This design was run with a modified .lib file in place of the original IHP SG13G2 PDK's. Gate delays, capacitances and power were changed (see the excerpt below), so these are not the results of the original IHP SG13G2. The PDK's .lef, .gds and wire RC files are unchanged.

--- src/rtl/rot_seq_pkg.sv ---
// Shared types and widths for the rotator sequencer.
package rot_seq_pkg;

  localparam int unsigned DATA_W = 4;
  localparam int unsigned AMT_W  = 2;

  localparam logic MODE_SINGLE = 1'b0;
  localparam logic MODE_STEP   = 1'b1;

  typedef enum logic [1:0] {
    IDLE   = 2'd0,
    ROTATE = 2'd1,
    PUSH   = 2'd2
  } state_e;

endpackage

--- src/rtl/rot_out_fifo.sv ---
// Result FIFO for the rotator sequencer; head reads as zero when empty.
module rot_out_fifo #(
  parameter int unsigned FIFO_DEPTH = 2,
  parameter int unsigned DATA_W     = 4
) (
  input  logic              clk,
  input  logic              rst_n,
  input  logic              i_push,
  input  logic [DATA_W-1:0] i_push_data,
  input  logic              i_pop,
  output logic              o_full,
  output logic              o_empty,
  output logic [DATA_W-1:0] o_head
);

  localparam int unsigned PTR_W = $clog2(FIFO_DEPTH);
  localparam int unsigned CNT_W = $clog2(FIFO_DEPTH) + 1;

  logic [DATA_W-1:0] r_mem [FIFO_DEPTH];
  logic [PTR_W-1:0]  r_wr_ptr;
  logic [PTR_W-1:0]  r_rd_ptr;
  logic [CNT_W-1:0]  r_count;
  logic              w_do_push;
  logic              w_do_pop;

  assign o_full    = (r_count == CNT_W'(FIFO_DEPTH));
  assign o_empty   = (r_count == '0);
  assign o_head    = o_empty ? '0 : r_mem[r_rd_ptr];
  assign w_do_push = i_push && !o_full;
  assign w_do_pop  = i_pop && !o_empty;

  // Power-of-two depth lets the pointers wrap by natural overflow.
  always_ff @(posedge clk or negedge rst_n) begin
    if (!rst_n) begin
      for (int i = 0; i < int'(FIFO_DEPTH); i++) r_mem[i] <= '0;
      r_wr_ptr <= '0;
      r_rd_ptr <= '0;
      r_count  <= '0;
    end else begin
      if (w_do_push) begin
        r_mem[r_wr_ptr] <= i_push_data;
        r_wr_ptr        <= r_wr_ptr + PTR_W'(1);
      end
      if (w_do_pop) r_rd_ptr <= r_rd_ptr + PTR_W'(1);
      case ({w_do_push, w_do_pop})
        2'b10:   r_count <= r_count + CNT_W'(1);
        2'b01:   r_count <= r_count - CNT_W'(1);
        default: r_count <= r_count;
      endcase
    end
  end

endmodule

--- src/rtl/rot_sequencer.sv ---
// Drives a 4-bit rotate-right unit in single or step mode and queues results.
// Optional statistics ports (op_count, stall_flag) under ROT_SEQ_STATS_EN.
module rot_sequencer
  import rot_seq_pkg::*;
#(
  parameter int unsigned FIFO_DEPTH = 2
) (
  input  logic              clk,
  input  logic              rst_n,
  input  logic              in_valid,
  output logic              in_ready,
  input  logic [DATA_W-1:0] in_data,
  input  logic [AMT_W-1:0]  in_amt,
  input  logic              in_step,
  output logic [DATA_W-1:0] shift_w,
  output logic              shift_s0,
  output logic              shift_s1,
  input  logic [DATA_W-1:0] shift_y,
  output logic              out_valid,
  input  logic              out_ready,
  output logic [DATA_W-1:0] out_data
`ifdef ROT_SEQ_STATS_EN
  ,
  output logic [7:0]        op_count,
  output logic [0:0]        stall_flag
`endif
);

  state_e            r_state;
  state_e            w_state_nxt;
  logic [DATA_W-1:0] r_work;
  logic [DATA_W-1:0] w_work_nxt;
  logic [AMT_W-1:0]  r_cnt;
  logic [AMT_W-1:0]  w_cnt_nxt;
  logic              r_mode;
  logic              w_mode_nxt;
  logic [AMT_W-1:0]  w_s;
  logic              w_push;
  logic              w_full;
  logic              w_empty;
  logic              w_pop;

  always_ff @(posedge clk or negedge rst_n) begin
    if (!rst_n) begin
      r_state <= IDLE;
      r_work  <= '0;
      r_cnt   <= '0;
      r_mode  <= MODE_SINGLE;
    end else begin
      r_state <= w_state_nxt;
      r_work  <= w_work_nxt;
      r_cnt   <= w_cnt_nxt;
      r_mode  <= w_mode_nxt;
    end
  end

  always_comb begin
    w_state_nxt = r_state;
    w_work_nxt  = r_work;
    w_cnt_nxt   = r_cnt;
    w_mode_nxt  = r_mode;
    w_s         = '0;
    w_push      = 1'b0;
    case (r_state)
      IDLE: begin
        if (in_valid) begin
          w_work_nxt  = in_data;
          w_cnt_nxt   = in_amt;
          w_mode_nxt  = in_step;
          w_state_nxt = (in_amt == '0) ? PUSH : ROTATE;
        end
      end
      ROTATE: begin
        w_work_nxt = shift_y;
        if (r_mode == MODE_STEP) begin
          w_s       = AMT_W'(1);
          w_cnt_nxt = r_cnt - AMT_W'(1);
          if (r_cnt == AMT_W'(1)) w_state_nxt = PUSH;
        end else begin
          w_s         = r_cnt;
          w_state_nxt = PUSH;
        end
      end
      PUSH: begin
        // Registered fullness only: a same-cycle pop does not free a slot.
        if (!w_full) begin
          w_push      = 1'b1;
          w_state_nxt = IDLE;
        end
      end
      default: w_state_nxt = IDLE;
    endcase
  end

  assign in_ready             = (r_state == IDLE);
  assign shift_w              = r_work;
  assign {shift_s1, shift_s0} = w_s;
  assign out_valid            = !w_empty;
  assign w_pop                = out_valid && out_ready;

  rot_out_fifo #(
    .FIFO_DEPTH (FIFO_DEPTH),
    .DATA_W     (DATA_W)
  ) u_fifo (
    .clk         (clk),
    .rst_n       (rst_n),
    .i_push      (w_push),
    .i_push_data (r_work),
    .i_pop       (w_pop),
    .o_full      (w_full),
    .o_empty     (w_empty),
    .o_head      (out_data)
  );

`ifdef ROT_SEQ_STATS_EN
  logic [7:0] r_op_count;
  logic       r_stall;

  // Saturating push counter and sticky full-FIFO stall indicator.
  always_ff @(posedge clk or negedge rst_n) begin
    if (!rst_n) begin
      r_op_count <= '0;
      r_stall    <= 1'b0;
    end else begin
      if (w_push && (r_op_count != 8'hFF)) r_op_count <= r_op_count + 8'd1;
      if ((r_state == PUSH) && w_full) r_stall <= 1'b1;
    end
  end

  assign op_count   = r_op_count;
  assign stall_flag = r_stall;
`endif

endmodule

--- config.mk ---
export PLATFORM = ihp-sg13g2
export DESIGN_NAME = rot_sequencer
export DESIGN_NICKNAME = d
export VERILOG_FILES = /design/src/rtl/rot_seq_pkg.sv /design/src/rtl/rot_out_fifo.sv /design/src/rtl/rot_sequencer.sv
export SDC_FILE = /design/constraint.sdc
export NUM_CORES = 1
export LEC_CHECK = 0
export BUFFER_PORTS_ARGS = -buffer_cell sg13g2_buf_4
export CAP_MARGIN = 20
export CORE_MARGIN = 18
export CORE_UTILIZATION = 45
export DETAILED_ROUTE_END_ITERATION = 10
export GPL_TIMING_DRIVEN = 0
export HOLD_SLACK_MARGIN = 0.05
export LIB_FILES = /design/modified/sg13g2_stdcell_typ_1p20V_25C.lib
export PLACE_DENSITY = 0.67
export SLEW_MARGIN = 20
export SYNTH_ARGS = -nofsm -noshare
export SYNTH_HDL_FRONTEND = slang
export SYNTH_SLANG_ARGS = --single-unit
--- constraint.sdc ---
create_clock -name clk -period 3.7 [get_ports clk]
set_input_delay 0.185 -clock clk [delete_from_list [all_inputs] [get_ports clk]]
set_output_delay 0.185 -clock clk [all_outputs]
set_load 0.02 [all_outputs]
--- ihp-sg13g2_excerpts/config.mk ---
# Some lines of ihp-sg13g2/config.mk
# A value set with ?= is a default, which the design's own settings replace.
export DONT_USE_CELLS += \
sg13g2_lgcp_1 \
sg13g2_sighold \
sg13g2_slgcp_1 \
sg13g2_dfrbp_2
export IO_PLACER_V ?= Metal2
export IO_PLACER_H ?= Metal3
export MIN_ROUTING_LAYER    ?= Metal2
export MAX_ROUTING_LAYER    ?= Metal5
--- ihp-sg13g2_excerpts/tech.lef ---
# Some lines of ihp-sg13g2/lef/sg13g2_tech.lef
LAYER Metal1
  TYPE ROUTING ;
  DIRECTION HORIZONTAL ;
  PITCH 0.42 ;
  WIDTH 0.16 ;
END Metal1
LAYER Metal2
  TYPE ROUTING ;
  DIRECTION VERTICAL ;
  PITCH 0.48 ;
  WIDTH 0.20 ;
END Metal2
LAYER Metal3
  TYPE ROUTING ;
  DIRECTION HORIZONTAL ;
  PITCH 0.42 ;
  WIDTH 0.20 ;
END Metal3
LAYER Metal4
  TYPE ROUTING ;
  DIRECTION VERTICAL ;
  PITCH 0.48 ;
  WIDTH 0.20 ;
END Metal4
LAYER Metal5
  TYPE ROUTING ;
  DIRECTION HORIZONTAL ;
  PITCH 0.42 ;
  WIDTH 0.20 ;
END Metal5
# Some lines of ihp-sg13g2/lef/sg13g2_stdcell.lef
SITE CoreSite
  CLASS CORE ;
  SIZE 0.48 BY 3.78 ;
END CoreSite
--- ihp-sg13g2_excerpts/setRC.tcl ---
# Some lines of ihp-sg13g2/setRC.tcl
# Resistance in kohm and capacitance in pF, per um of wire. Final timing uses extracted values instead.
set_layer_rc -layer Metal2 -resistance 2.53519E-03 -capacitance 1.69121E-04
set_layer_rc -layer Metal3 -resistance 1.54329E-03 -capacitance 1.82832E-04
set_layer_rc -layer Metal4 -resistance 6.31424E-04 -capacitance 1.66454E-04
set_layer_rc -layer Metal5 -resistance 6.84051E-04 -capacitance 8.57431E-05
set_wire_rc -signal -resistance 2.07259E-03 -capacitance 1.73072E-04
set_wire_rc -clock -resistance 2.48603E-03 -capacitance 1.44812E-04
--- ihp-sg13g2_excerpts/modified/cells.lib ---
/* modified .lib (not the original values) */
/* An excerpt, not the whole library; the values are the modified ones that the flow read. Cells:
   for some kinds of gate, the type with the most instances after synthesis (run 1). It also covers
   part of the worst setup path after synthesis (run 1). Delay tables are given for some arcs of
   that path, cut to the rows and columns near its slews and loads. Where several tables fit an
   arc's edges, the slowest sets its delay; tables that set no delay on this path are left out.
   Further tables are examples, with their first few index points only. Other cells, attributes and
   tables are omitted. */
/* /design/modified/sg13g2_stdcell_typ_1p20V_25C.lib (modified) */
library (sg13g2_stdcell_typ_1p20V_25C) {
  delay_model : table_lookup;
  capacitive_load_unit (1,pf);
  leakage_power_unit : "1pW";
  time_unit : "1ns";
  voltage_unit : "1V";
  input_threshold_pct_fall : 50;
  input_threshold_pct_rise : 50;
  nom_voltage : 1.2;
  output_threshold_pct_fall : 50;
  output_threshold_pct_rise : 50;
  slew_lower_threshold_pct_fall : 20;
  slew_lower_threshold_pct_rise : 20;
  slew_upper_threshold_pct_fall : 80;
  slew_upper_threshold_pct_rise : 80;
  power_lut_template (POWER_7x7ds1) {
    variable_1 : input_transition_time;
    variable_2 : total_output_net_capacitance;
  }
  lu_table_template (TIMING_DELAY_7x7ds1) {
    variable_1 : input_net_transition;
    variable_2 : total_output_net_capacitance;
  }
  power_lut_template (passive_POWER_7x1ds1) {
    variable_1 : input_transition_time;
  }
  cell (sg13g2_a22oi_1) {
    area : 10.8486;
    cell_leakage_power : 109.703;
    pin (Y) {
      direction : "output";
      function : "!((A1*A2)+(B1*B2))";
      timing () {
        related_pin : "A1";
        timing_sense : negative_unate;
        timing_type : combinational;
        cell_rise (TIMING_DELAY_7x7ds1) {
          index_1 ("0.0186, 0.0966, 0.174");
          index_2 ("0.001, 0.0234, 0.039");
          values ( \
            "0.101121, 0.346979, 0.515636", \
            "0.153392, 0.409261, 0.578615", \
            "0.184476, 0.461103, 0.631972" \
          );
        }
      }
    }
    pin (A1) {
      direction : "input";
      capacitance : 0.00291739;
    }
    pin (A2) {
      direction : "input";
      capacitance : 0.00290995;
    }
    pin (B1) {
      direction : "input";
      capacitance : 0.0028556;
    }
    pin (B2) {
      direction : "input";
      capacitance : 0.00283447;
    }
  }
  cell (sg13g2_buf_8) {
    area : 23.5872;
    cell_leakage_power : 886.643;
    pin (X) {
      direction : "output";
      function : "A";
      timing () {
        related_pin : "A";
        timing_sense : positive_unate;
        timing_type : combinational;
        cell_rise (TIMING_DELAY_7x7ds1) {
          index_1 ("0.0186, 0.0966, 0.174");
          index_2 ("0.001, 0.1872, 0.312");
          values ( \
            "0.113417, 0.261283, 0.350333", \
            "0.190167, 0.340421, 0.429168", \
            "0.2401, 0.39434, 0.482896" \
          );
        }
      }
    }
    pin (A) {
      direction : "input";
      capacitance : 0.00882275;
    }
  }
  cell (sg13g2_dfrbpq_1) {
    area : 48.9888;
    cell_leakage_power : 352.256;
    pin (Q) {
      direction : "output";
      function : "IQ";
      timing () {
        related_pin : "CLK";
        timing_sense : non_unate;
        timing_type : rising_edge;
        cell_rise (TIMING_DELAY_7x7ds1) {
          index_1 ("0.0186, 0.0966");
          index_2 ("0.001, 0.0234, 0.039");
          values ( \
            "0.173506, 0.245927, 0.294008", \
            "0.21521, 0.288269, 0.336479" \
          );
        }
      }
    }
    pin (CLK) {
      direction : "input";
      capacitance : 0.00243732;
      internal_power () {
        rise_power (passive_POWER_7x1ds1) {
          index_1 ("0.0186, 0.0966");
          values ( \
            "0.00927931, 0.00895482" \
          );
        }
      }
    }
    pin (D) {
      direction : "input";
      capacitance : 0.00124927;
    }
    pin (RESET_B) {
      direction : "input";
      capacitance : 0.00447626;
    }
    ff (IQ,IQN) {
      clear : "RESET_B'";
      clocked_on : "CLK";
      next_state : "D";
    }
  }
  cell (sg13g2_inv_1) {
    area : 5.4432;
    cell_leakage_power : 46.6224;
    pin (Y) {
      direction : "output";
      function : "!(A)";
      timing () {
        related_pin : "A";
        timing_sense : negative_unate;
        timing_type : combinational;
        cell_rise (TIMING_DELAY_7x7ds1) {
          index_1 ("0.0186, 0.0966, 0.174");
          index_2 ("0.001, 0.0234");
          values ( \
            "0.0250889, 0.103574", \
            "0.0485967, 0.155402", \
            "0.0603403, 0.196457" \
          );
        }
      }
    }
    pin (A) {
      direction : "input";
      capacitance : 0.0025807;
    }
  }
  cell (sg13g2_mux2_1) {
    area : 18.144;
    cell_leakage_power : 219.242;
    pin (X) {
      direction : "output";
      function : "(!S*A0)+(S*A1)";
      timing () {
        related_pin : "S";
        timing_sense : negative_unate;
        timing_type : combinational;
        when : "(A0 * !A1)";
        cell_fall (TIMING_DELAY_7x7ds1) {
          index_1 ("0.174, 0.3294");
          index_2 ("0.001, 0.0234");
          values ( \
            "0.299562, 0.401687", \
            "0.346862, 0.449133" \
          );
        }
      }
      internal_power () {
        related_pin : "S";
        rise_power (POWER_7x7ds1) {
          index_1 ("0.0186, 0.0966, 0.174");
          index_2 ("0.001, 0.0234");
          values ( \
            "0.00608144, 0.00633644", \
            "0.00602024, 0.00626231", \
            "0.00599933, 0.00619397" \
          );
        }
      }
    }
    pin (A0) {
      direction : "input";
      capacitance : 0.00239127;
    }
    pin (A1) {
      direction : "input";
      capacitance : 0.00248076;
    }
    pin (S) {
      direction : "input";
      capacitance : 0.00434327;
    }
  }
  cell (sg13g2_nand2_1) {
    area : 7.2576;
    cell_leakage_power : 57.6844;
    pin (Y) {
      direction : "output";
      function : "!(A*B)";
      timing () {
        related_pin : "A";
        timing_sense : negative_unate;
        timing_type : combinational;
        cell_fall (TIMING_DELAY_7x7ds1) {
          index_1 ("0.0966, 0.174, 0.3294");
          index_2 ("0.001, 0.0234");
          values ( \
            "0.0852192, 0.266614", \
            "0.105894, 0.323929", \
            "0.134168, 0.41402" \
          );
        }
      }
    }
    pin (A) {
      direction : "input";
      capacitance : 0.00305909;
    }
    pin (B) {
      direction : "input";
      capacitance : 0.00315681;
    }
  }
  cell (sg13g2_nor2_1) {
    area : 7.2576;
    pin (Y) {
      direction : "output";
      function : "!(A+B)";
      timing () {
        related_pin : "B";
        timing_sense : negative_unate;
        timing_type : combinational;
        cell_rise (TIMING_DELAY_7x7ds1) {
          index_1 ("0.0966, 0.174");
          index_2 ("0.001, 0.0234, 0.039");
          values ( \
            "0.0653165, 0.227571, 0.328587", \
            "0.0791551, 0.264823, 0.36728" \
          );
        }
      }
    }
    pin (A) {
      direction : "input";
      capacitance : 0.00273661;
    }
    pin (B) {
      direction : "input";
      capacitance : 0.00262715;
    }
  }
  cell (sg13g2_nor2b_1) {
    area : 9.072;
    cell_leakage_power : 147.192;
    pin (Y) {
      direction : "output";
      function : "!(A+!B_N)";
    }
    pin (A) {
      direction : "input";
      capacitance : 0.00263113;
    }
    pin (B_N) {
      direction : "input";
      capacitance : 0.00203934;
    }
  }
  cell (sg13g2_o21ai_1) {
    area : 9.072;
    cell_leakage_power : 127.906;
    pin (Y) {
      direction : "output";
      function : "!((A1+A2)*B1)";
      timing () {
        related_pin : "A1";
        timing_sense : negative_unate;
        timing_type : combinational;
        cell_rise (TIMING_DELAY_7x7ds1) {
          index_1 ("0.0186, 0.0966");
          index_2 ("0.001, 0.0234, 0.039");
          values ( \
            "0.104273, 0.348858, 0.516335", \
            "0.148743, 0.39941, 0.567328" \
          );
        }
      }
      internal_power () {
        related_pin : "B1";
        rise_power (POWER_7x7ds1) {
          index_1 ("0.0186, 0.0966, 0.174");
          index_2 ("0.001, 0.0234, 0.039");
          values ( \
            "0.00103568, 0.00134975, 0.00134509", \
            "0.000941892, 0.00120541, 0.00122924", \
            "0.00103257, 0.00111695, 0.00120034" \
          );
        }
      }
    }
    pin (A1) {
      direction : "input";
      capacitance : 0.00279839;
    }
    pin (A2) {
      direction : "input";
      capacitance : 0.0027727;
    }
    pin (B1) {
      direction : "input";
      capacitance : 0.00266399;
    }
  }
  cell (sg13g2_or2_1) {
    area : 9.072;
    cell_leakage_power : 108.001;
    pin (X) {
      direction : "output";
      function : "(A+B)";
      timing () {
        related_pin : "A";
        timing_sense : positive_unate;
        timing_type : combinational;
        cell_rise (TIMING_DELAY_7x7ds1) {
          index_1 ("0.0186, 0.0966");
          index_2 ("0.001, 0.0234, 0.039");
          values ( \
            "0.072713, 0.15782, 0.213848", \
            "0.120654, 0.206436, 0.262533" \
          );
        }
      }
    }
    pin (A) {
      direction : "input";
      capacitance : 0.00239469;
    }
    pin (B) {
      direction : "input";
      capacitance : 0.00222821;
    }
  }
  cell (sg13g2_xnor2_1) {
    area : 14.5152;
    cell_leakage_power : 243.459;
    pin (Y) {
      direction : "output";
      function : "!(A^B)";
      timing () {
        related_pin : "A";
        timing_sense : non_unate;
        timing_type : combinational;
        cell_rise (TIMING_DELAY_7x7ds1) {
          index_1 ("0.0186, 0.0966");
          index_2 ("0.001, 0.0234, 0.039");
          values ( \
            "0.084314, 0.288943, 0.428338", \
            "0.127004, 0.338804, 0.478762" \
          );
        }
      }
    }
    pin (A) {
      direction : "input";
      capacitance : 0.00657749;
    }
    pin (B) {
      direction : "input";
      capacitance : 0.00595332;
    }
  }
}
(results with the modified .lib)
# ---- Use of the excerpt's cells after synthesis (run 1)
# cell_type n area_um2
set synth_cell_usage {}
lappend synth_cell_usage {dfrbpq_1 21 1028.8}
lappend synth_cell_usage {nand2_1 13 94.3}
lappend synth_cell_usage {o21ai_1 12 108.9}
lappend synth_cell_usage {mux2_1 9 163.3}
lappend synth_cell_usage {nor2b_1 9 81.6}
lappend synth_cell_usage {a22oi_1 8 86.8}
lappend synth_cell_usage {nor2_1 6 43.5}
lappend synth_cell_usage {inv_1 5 27.2}
lappend synth_cell_usage {xnor2_1 2 29.0}
lappend synth_cell_usage {buf_8 1 23.6}
lappend synth_cell_usage {or2_1 1 9.1}
lappend synth_cell_usage {{other types (7)} 21 192.3}
lappend synth_cell_usage {{all cells} 108 1888.5}

# ---- Worst setup path after synthesis (run 1), arc by arc
# OpenSTA, ideal clock, no wires.
dict set report synth_launch {
  path_type {register -> register}
  launch_clk_at_ns 0.0000
}
# cell_type pins edges in_slew_ns output_load_pF arc_delay_ns t_out_ns
set synth_arcs {}
lappend synth_arcs {dfrbpq_1 CLK->Q rise->rise 0.0000 0.0114 0.1972 0.1972}
lappend synth_arcs {nor2b_2 B_N->Y rise->rise 0.0634 0.0209 0.1783 0.3754}
lappend synth_arcs {nand2_1 A->Y rise->fall 0.1220 0.0085 0.1567 0.5322}
lappend synth_arcs {nor2_1 B->Y fall->rise 0.1229 0.0175 0.1957 0.7278}
lappend synth_arcs {mux2_1 S->X rise->fall 0.1906 0.0013 0.3058 1.0336}
dict set report synth_path_end {
  arrival_ns 1.0336
  t_required_ns 3.5572
  path_slack_ns 2.5237
}

(results with the modified .lib)
==> results.yml, run 1 <==
outcome:
  status: "finished clean"
worst_setup_path:
  path_max_fanout: 8
  critical_path_buf_inv_count: 3
  r2r_start: "r_state[1]"
  crit_family: "buffers and inverters"
  crit_type: "reg2out"
  reg2reg_setup_slack_ns: 2.04
  end_kind: "primary output"
  r2r_cells: 6
  critPathRequiredTime_ns: 3.51
  r2r-end: "r_state[0]"
  crit_path_max_incr_delay_ns: 0.41
  worst_path_most_repeated_cell: "buf_1"
  startpoint_type: "flip-flop"
  startpoint: "u_fifo.r_rd_ptr"
  cp.arrival_ns: 1.99
  worst-path-stages: 5
  critPathSlowestCell: "buf_1"
  worstPathCellList: "buf_1 > buf_1 > nand2_1 > a21oi_1 > buf_4"
  crit_path_end: "out_data[0]"
flow_run:
  maxCapViolations: 0
placed_design:
  post-dp-hpwl_mm: 2.80
  place_area_sq_um: 2310
  dp_cells: 140
  gp_congestion: 0.537
  pre_cts_ws_ns: 2.01
  port_buffers: 26
floorplan:
  std_cell_rows: 16
  dieWidth_microns: 101
  io_pins: 27
  nWellTaps: 0
  fp.dieH_microns: 101
  design.core.area_sq_um: 3890
  initial_core_util_pct: 48.6
  die_area_sq_um: 10200
grt:
  antenna_found_initial: 0
  grt_start_max_net_pins: 9
  grt_overflow_total: 0
  grt_usage_pct: 5.35
  grt_pass1_wl_mm: 5.67
  grt_pass1_vias: 898
sta:
  finalWorstSetupSlack_ns: 1.53
  hold_viol_final: 0
  max_freq_ghz: 0.460
  skew_ns: 0.0205
  drv_fanout: 0
  rsz0062_at_grt: "no"
  finalSetupViolations: 0
  slew_violations: 0
  finalCritPeriodShare_pct: 58.7
  fin_crit_ns: 2.17
  finalSetupTns_ns: 0
  tightestPinTransition_ns: 0.463
  relSlewSlack_pct: 81.5
  hold_ws_ns: 0.0946
clock_tree:
  clk_latency_ns: 0.45
  cts-root-buf: "buf_2"
  htree_levels: 2
  cts_sinks: 21
  cts_buffers: 5
  cts.path.max_buffers: 2
  post-cts-setup-buffers: 0
  clk_pin_slew_worst_paths_ns: 0.14
  cts_tree: "built"
logic_synthesis:
  synth_top_area_cell: "dfrbpq_1"
  yosysSeqAreaShare_pct: 54.5
  ys.flop_type: "dfrbpq_1"
  syn_area_sq_um: 1890
  synth.top_cells.by_count: "dfrbpq_1, nand2_1, o21ai_1, mux2_1, nor2b_1"
  syn_inst: 108
  ys_types: 18
  synth_most_common_cell: "dfrbpq_1"
  syn_avg_cell_area_sq_um: 17.5
  synth_nets: 123
  yosys.area.top_type_share_pct: 54.5
  yosys_register_bits: 21
  yosysWarnings: 1
  ys_top_cells_by_area: "dfrbpq_1, mux2_1, o21ai_1"
route:
  drtIter0Drc: 50
  routed_wl_mm: 3.47
  post_drt_via_cell_ratio: 5.69
  dr.pass1.iters: 4
  wire_per_inst_microns: 23.1
  postRouteAntennaNets: 0
  vias: 853
  drc: 0
layout:
  fin_util_pct: 61.8
  layoutNonFillerInstCount: 150
  final_area_sq_um: 2400
  diodes: 0
  nNetsFinal: 164
  area_growth_pct: 27.3
  layout-drive-gt1-share_pct: 22.7
worst_hold_path:
  hold_class: "in2reg"
pwr:
  ir_drop_mv: 2.50
  p_per_area_nw_per_um2: 340
  power.leakage_nw: 81.7
  p_total_uw: 817
## metal layers
metal | global-route usage [%] | up-vias | routed length, microns
Metal3 | 8.18 | 5 | 1580
Metal5 | 0 | - | 0
Metal4 | 0 | 0 | 31
Metal1 | - | 467 | -
Metal2 | 14.0 | 381 | 1850
## registers in the layout, summed over array words and instances (netlist names)
register         count
shift_w              4
u_fifo.r_wr_ptr      1
u_fifo.r_count       2
u_fifo.r_rd_ptr      1
r_mode               1
r_cnt                2
u_fifo.r_mem         8
r_state              2
## tightest hold or removal path, stage by stage
cell and delay (ns):
buf_4 0.11, a22oi_1 0.11, o21ai_1 0.11
## power by group
part / internal, mW / switching, mW / total, mW
clock network: 0.0279 / 0.0463 / 0.0743
registers: 0.376 / 0.0520 / 0.428
logic: 0.158 / 0.156 / 0.314
total: 0.563 / 0.254 / 0.817
## area by class of cell
cell class | instances | area, sq um
Buffer | 3 | 39.9
Clock buffer | 5 | 45.4
Inverter | 5 | 27.2
Multi-Input combinational cell | 79 | 793
Fill cell | 199 | 1490
Clock inverter | 3 | 16.3
Timing Repair Buffer | 34 | 454
Sequential cell | 21 | 1030
## cell usage in the layout, fill, tap and decap left out
cell / instances
buf_4: 26
dfrbpq_1: 21
nand2_1: 13
o21ai_1: 12
nor2b_1: 9
mux2_1: 9
inv_1: 8
a22oi_1: 8
nand2b_1: 7
buf_1: 7
a21oi_1: 7
nor2_1: 6
buf_2: 6
nor3_1: 2
nand3_1: 2
xnor2_1: 2
dlygate4sd3_1: 2
buf_8: 1
or2_1: 1
nor2b_2: 1
## worst min-delay path by stage
stage / slack (ns) / depth (start not counted) / startpoint / to
after floorplan: 0.29 / 0 / rst_n / r_cnt[0]
after global placement: 0.36 / 1 / u_fifo.r_wr_ptr / u_fifo.r_wr_ptr
after detailed placement: 0.36 / 1 / u_fifo.r_wr_ptr / u_fifo.r_wr_ptr
after CTS: 0.09 / 3 / in_data[1] / shift_w[1]
after global routing: 0.07 / 3 / in_data[3] / shift_w[3]
final: 0.09 / 3 / in_data[1] / shift_w[1]
## repair_timing
item                                   in CTS  in global routing
endpoints found under the hold margin       2                  0
setup endpoints to repair                   0                  0
hold buffers                                2                  0
resized for setup                           0                  0
## logic make-up (layout without fill, tap and decap cells)
logic type	count (synthesis)	after routing	synth area share [%]
AO/OA/AOI/OAI	27	27	13.7
flip-flops	21	21	54.5
multiplexers	9	9	8.65
buffers and inverters	8	50	3.55
XOR/XNOR	2	2	1.54
AND/OR/NAND/NOR	41	41	18.1
Power figures use the tool's default switching activity.
==> inputs of run 2 (changes only) <==
Settings changed: ABC_AREA from default to 1, PLACE_DENSITY 0.67 to 0.66.
Clock period 3.7 ns to 2.25 ns, I/O delays scaled along.
(results with the modified .lib)
==> results.yml, run 2 <==
outcome:
  status: "finished clean"
pwr:
  p_total_mw: 1.52
  ir_drop_mv: 3.36
  power_switching_uw: 525
  p_per_area_nw_per_um2: 547
  pwr-share-clk_pct: 8.2
  internal_power_uw: 991
  p_sw_share_pct: 34.6
  seqPwrFrac_pct: 47.6
  combPwrFrac_pct: 44.2
  power.leakage_nw: 90.4
worst_setup_path:
  critPathRequiredTime_ns: 2.58
  crit_type: "in2reg"
  path_max_fanout: 7
  end_kind: "flip-flop"
  cp.arrival_ns: 2.37
  startpoint_type: "primary input"
logic_synthesis:
  syn_inst: 151
  syn_avg_cell_area_sq_um: 13.8
  synth.top_cells.by_count: "nor2_1, nor3_1, dfrbpq_1, inv_1, nor2b_1"
  ys_top_cells_by_area: "dfrbpq_1, nor2_1, nor3_1"
  ys.flop_type: "dfrbpq_1"
  synth_nets: 166
  syn_area_sq_um: 2080
  yosys_register_bits: 21
  synth_most_common_cell: "nor2_1"
  yosys.area.top_type_share_pct: 49.4
  yosysSeqAreaShare_pct: 49.4
  yosysWarnings: 1
  ys_types: 13
  synth_top_area_cell: "dfrbpq_1"
placed_design:
  post-dp-hpwl_mm: 3.05
  port_buffers: 26
  gp_congestion: 0.530
  place_area_sq_um: 2500
layout:
  nNetsFinal: 217
  area_growth_pct: 33.1
  diodes: 0
  layout_commonest_cell: "nor2_1"
  layout-drive-gt1-share_pct: 23.6
  largest-register: "u_fifo.r_mem"
  largest_reg_flops: 8
  final_area_sq_um: 2770
  layout_common_cells: "nor2_1, buf_4, nor3_1"
sta:
  drv_fanout: 0
  slew_violations: 0
  tightestPinTransition_ns: 0.416
  finalSetupViolations: 0
  fin_crit_ns: 2.04
  skew_ns: 0.0143
  finalSetupTns_ns: 0
  finalCritPeriodShare_pct: 90.5
  relSlewSlack_pct: 83.4
  rsz0062_at_grt: "no"
  hold_viol_final: 0
  max_freq_ghz: 0.491
floorplan:
  die_area_sq_um: 10800
  io_pins: 27
  fp.dieH_microns: 104
  nWellTaps: 0
  initial_core_util_pct: 47.9
  std_cell_rows: 17
  dieWidth_microns: 104
  design.core.area_sq_um: 4350
grt:
  antenna_found_initial: 0
  grt_overflow_total: 0
  grt_pass1_vias: 1085
  grt_start_max_net_pins: 9
  grt_pass1_wl_mm: 6.69
  grt_usage_pct: 5.78
route:
  wire_per_inst_microns: 19.7
  postRouteAntennaNets: 0
  drc: 0
  drtIter0Drc: 63
  post_drt_via_cell_ratio: 5.32
  vias: 1080
  routed_wl_mm: 3.99
  dr.pass1.iters: 4
worst_hold_path:
  hold_class: "in2reg"
clock_tree:
  htree_levels: 2
  cts-root-buf: "buf_2"
  cts_tree: "built"
  post-cts-setup-buffers: 0
  clk_latency_ns: 0.46
  cts_sinks: 21
  cts.path.max_buffers: 2
  cts_buffers: 5
  clk_pin_slew_worst_paths_ns: 0.13
flow_run:
  maxCapViolations: 0
==> run 2: routing by layer <==
metal | vias up | track usage (%) | wire length (microns)
Metal2 | 481 | 15.7 | 2170
Metal1 | 582 | - | -
Metal4 | 0 | 0 | 119
Metal5 | - | 0 | 0
Metal3 | 17 | 8.38 | 1700
==> run 2: power by group through the flow <==
stage	logic, mW	clock network [mW]	registers (mW)
CTS	0.671	0.129	0.725
finish	0.669	0.124	0.722
floorplan	0.371	0	0.720
detailed placement	0.625	0	0.734
global placement	0.591	0	0.730
global route	0.748	0.145	0.742
==> run 2: layout make-up <==
cell class | instances | area (sq um)
Fill cell | 239 | 1580
Sequential cell | 21 | 1030
Multi-Input combinational cell | 108 | 909
Timing Repair Buffer | 44 | 628
Inverter | 22 | 145
Clock buffer | 5 | 45.4
Clock inverter | 3 | 16.3
==> run 2: stage by stage <==
stage	hold WS, ns	instances	utilization, %	worst slack, ns
4_1_cts	0.0561	202	63.3	0.105
2_1_floorplan	0.220	151	-	1.35
5_1_grt	0.0847	203	63.7	0.130
3_3_place_gp	0.328	177	56.6	1.14
3_5_place_dp	0.329	182	57.4	0.759
6_report	0.121	203	63.7	0.214
==> run 2: worst max-delay path, stage by stage <==
cell and delay, ns:
dlygate4sd3_1 0.76, buf_4 0.21, inv_1 0.06, nor2_1 0.05
nor2_2 0.18, nor3_1 0.09, dlygate4sd3_1 0.80, nor2_1 0.09
==> run 2: logic make-up (layout without fill, tap and decap cells) <==
logic type / count (synthesis) / count (layout) / synth area share [%]
simple gates: 105 / 105 / 42.1
buf+inv: 22 / 74 / 6.97
xor+xnor: 1 / 1 / 0.697
flops: 21 / 21 / 49.4
compound gates: 2 / 2 / 0.871
==> run 2: final timing paths <==
path                                  from              end  slack [ns]  depth (start not counted)
max in group asynchronous            rst_n           r_mode        1.24                          3
max reg2reg                     r_state[1]       shift_w[1]        0.25                          6
max                               in_valid       shift_w[1]        0.21                          8
min in group asynchronous            rst_n  u_fifo.r_mem[7]        0.40                          2
min reg2reg                u_fifo.r_mem[0]  u_fifo.r_mem[0]        0.36                          2
min                              in_amt[0]         r_cnt[0]        0.12                          6
==> run 2: timing repair <==
action,CTS,global route
setup endpoints to repair,0,1
gates resized for setup,0,1
hold endpoints to repair,8,1
hold buffers,12,1
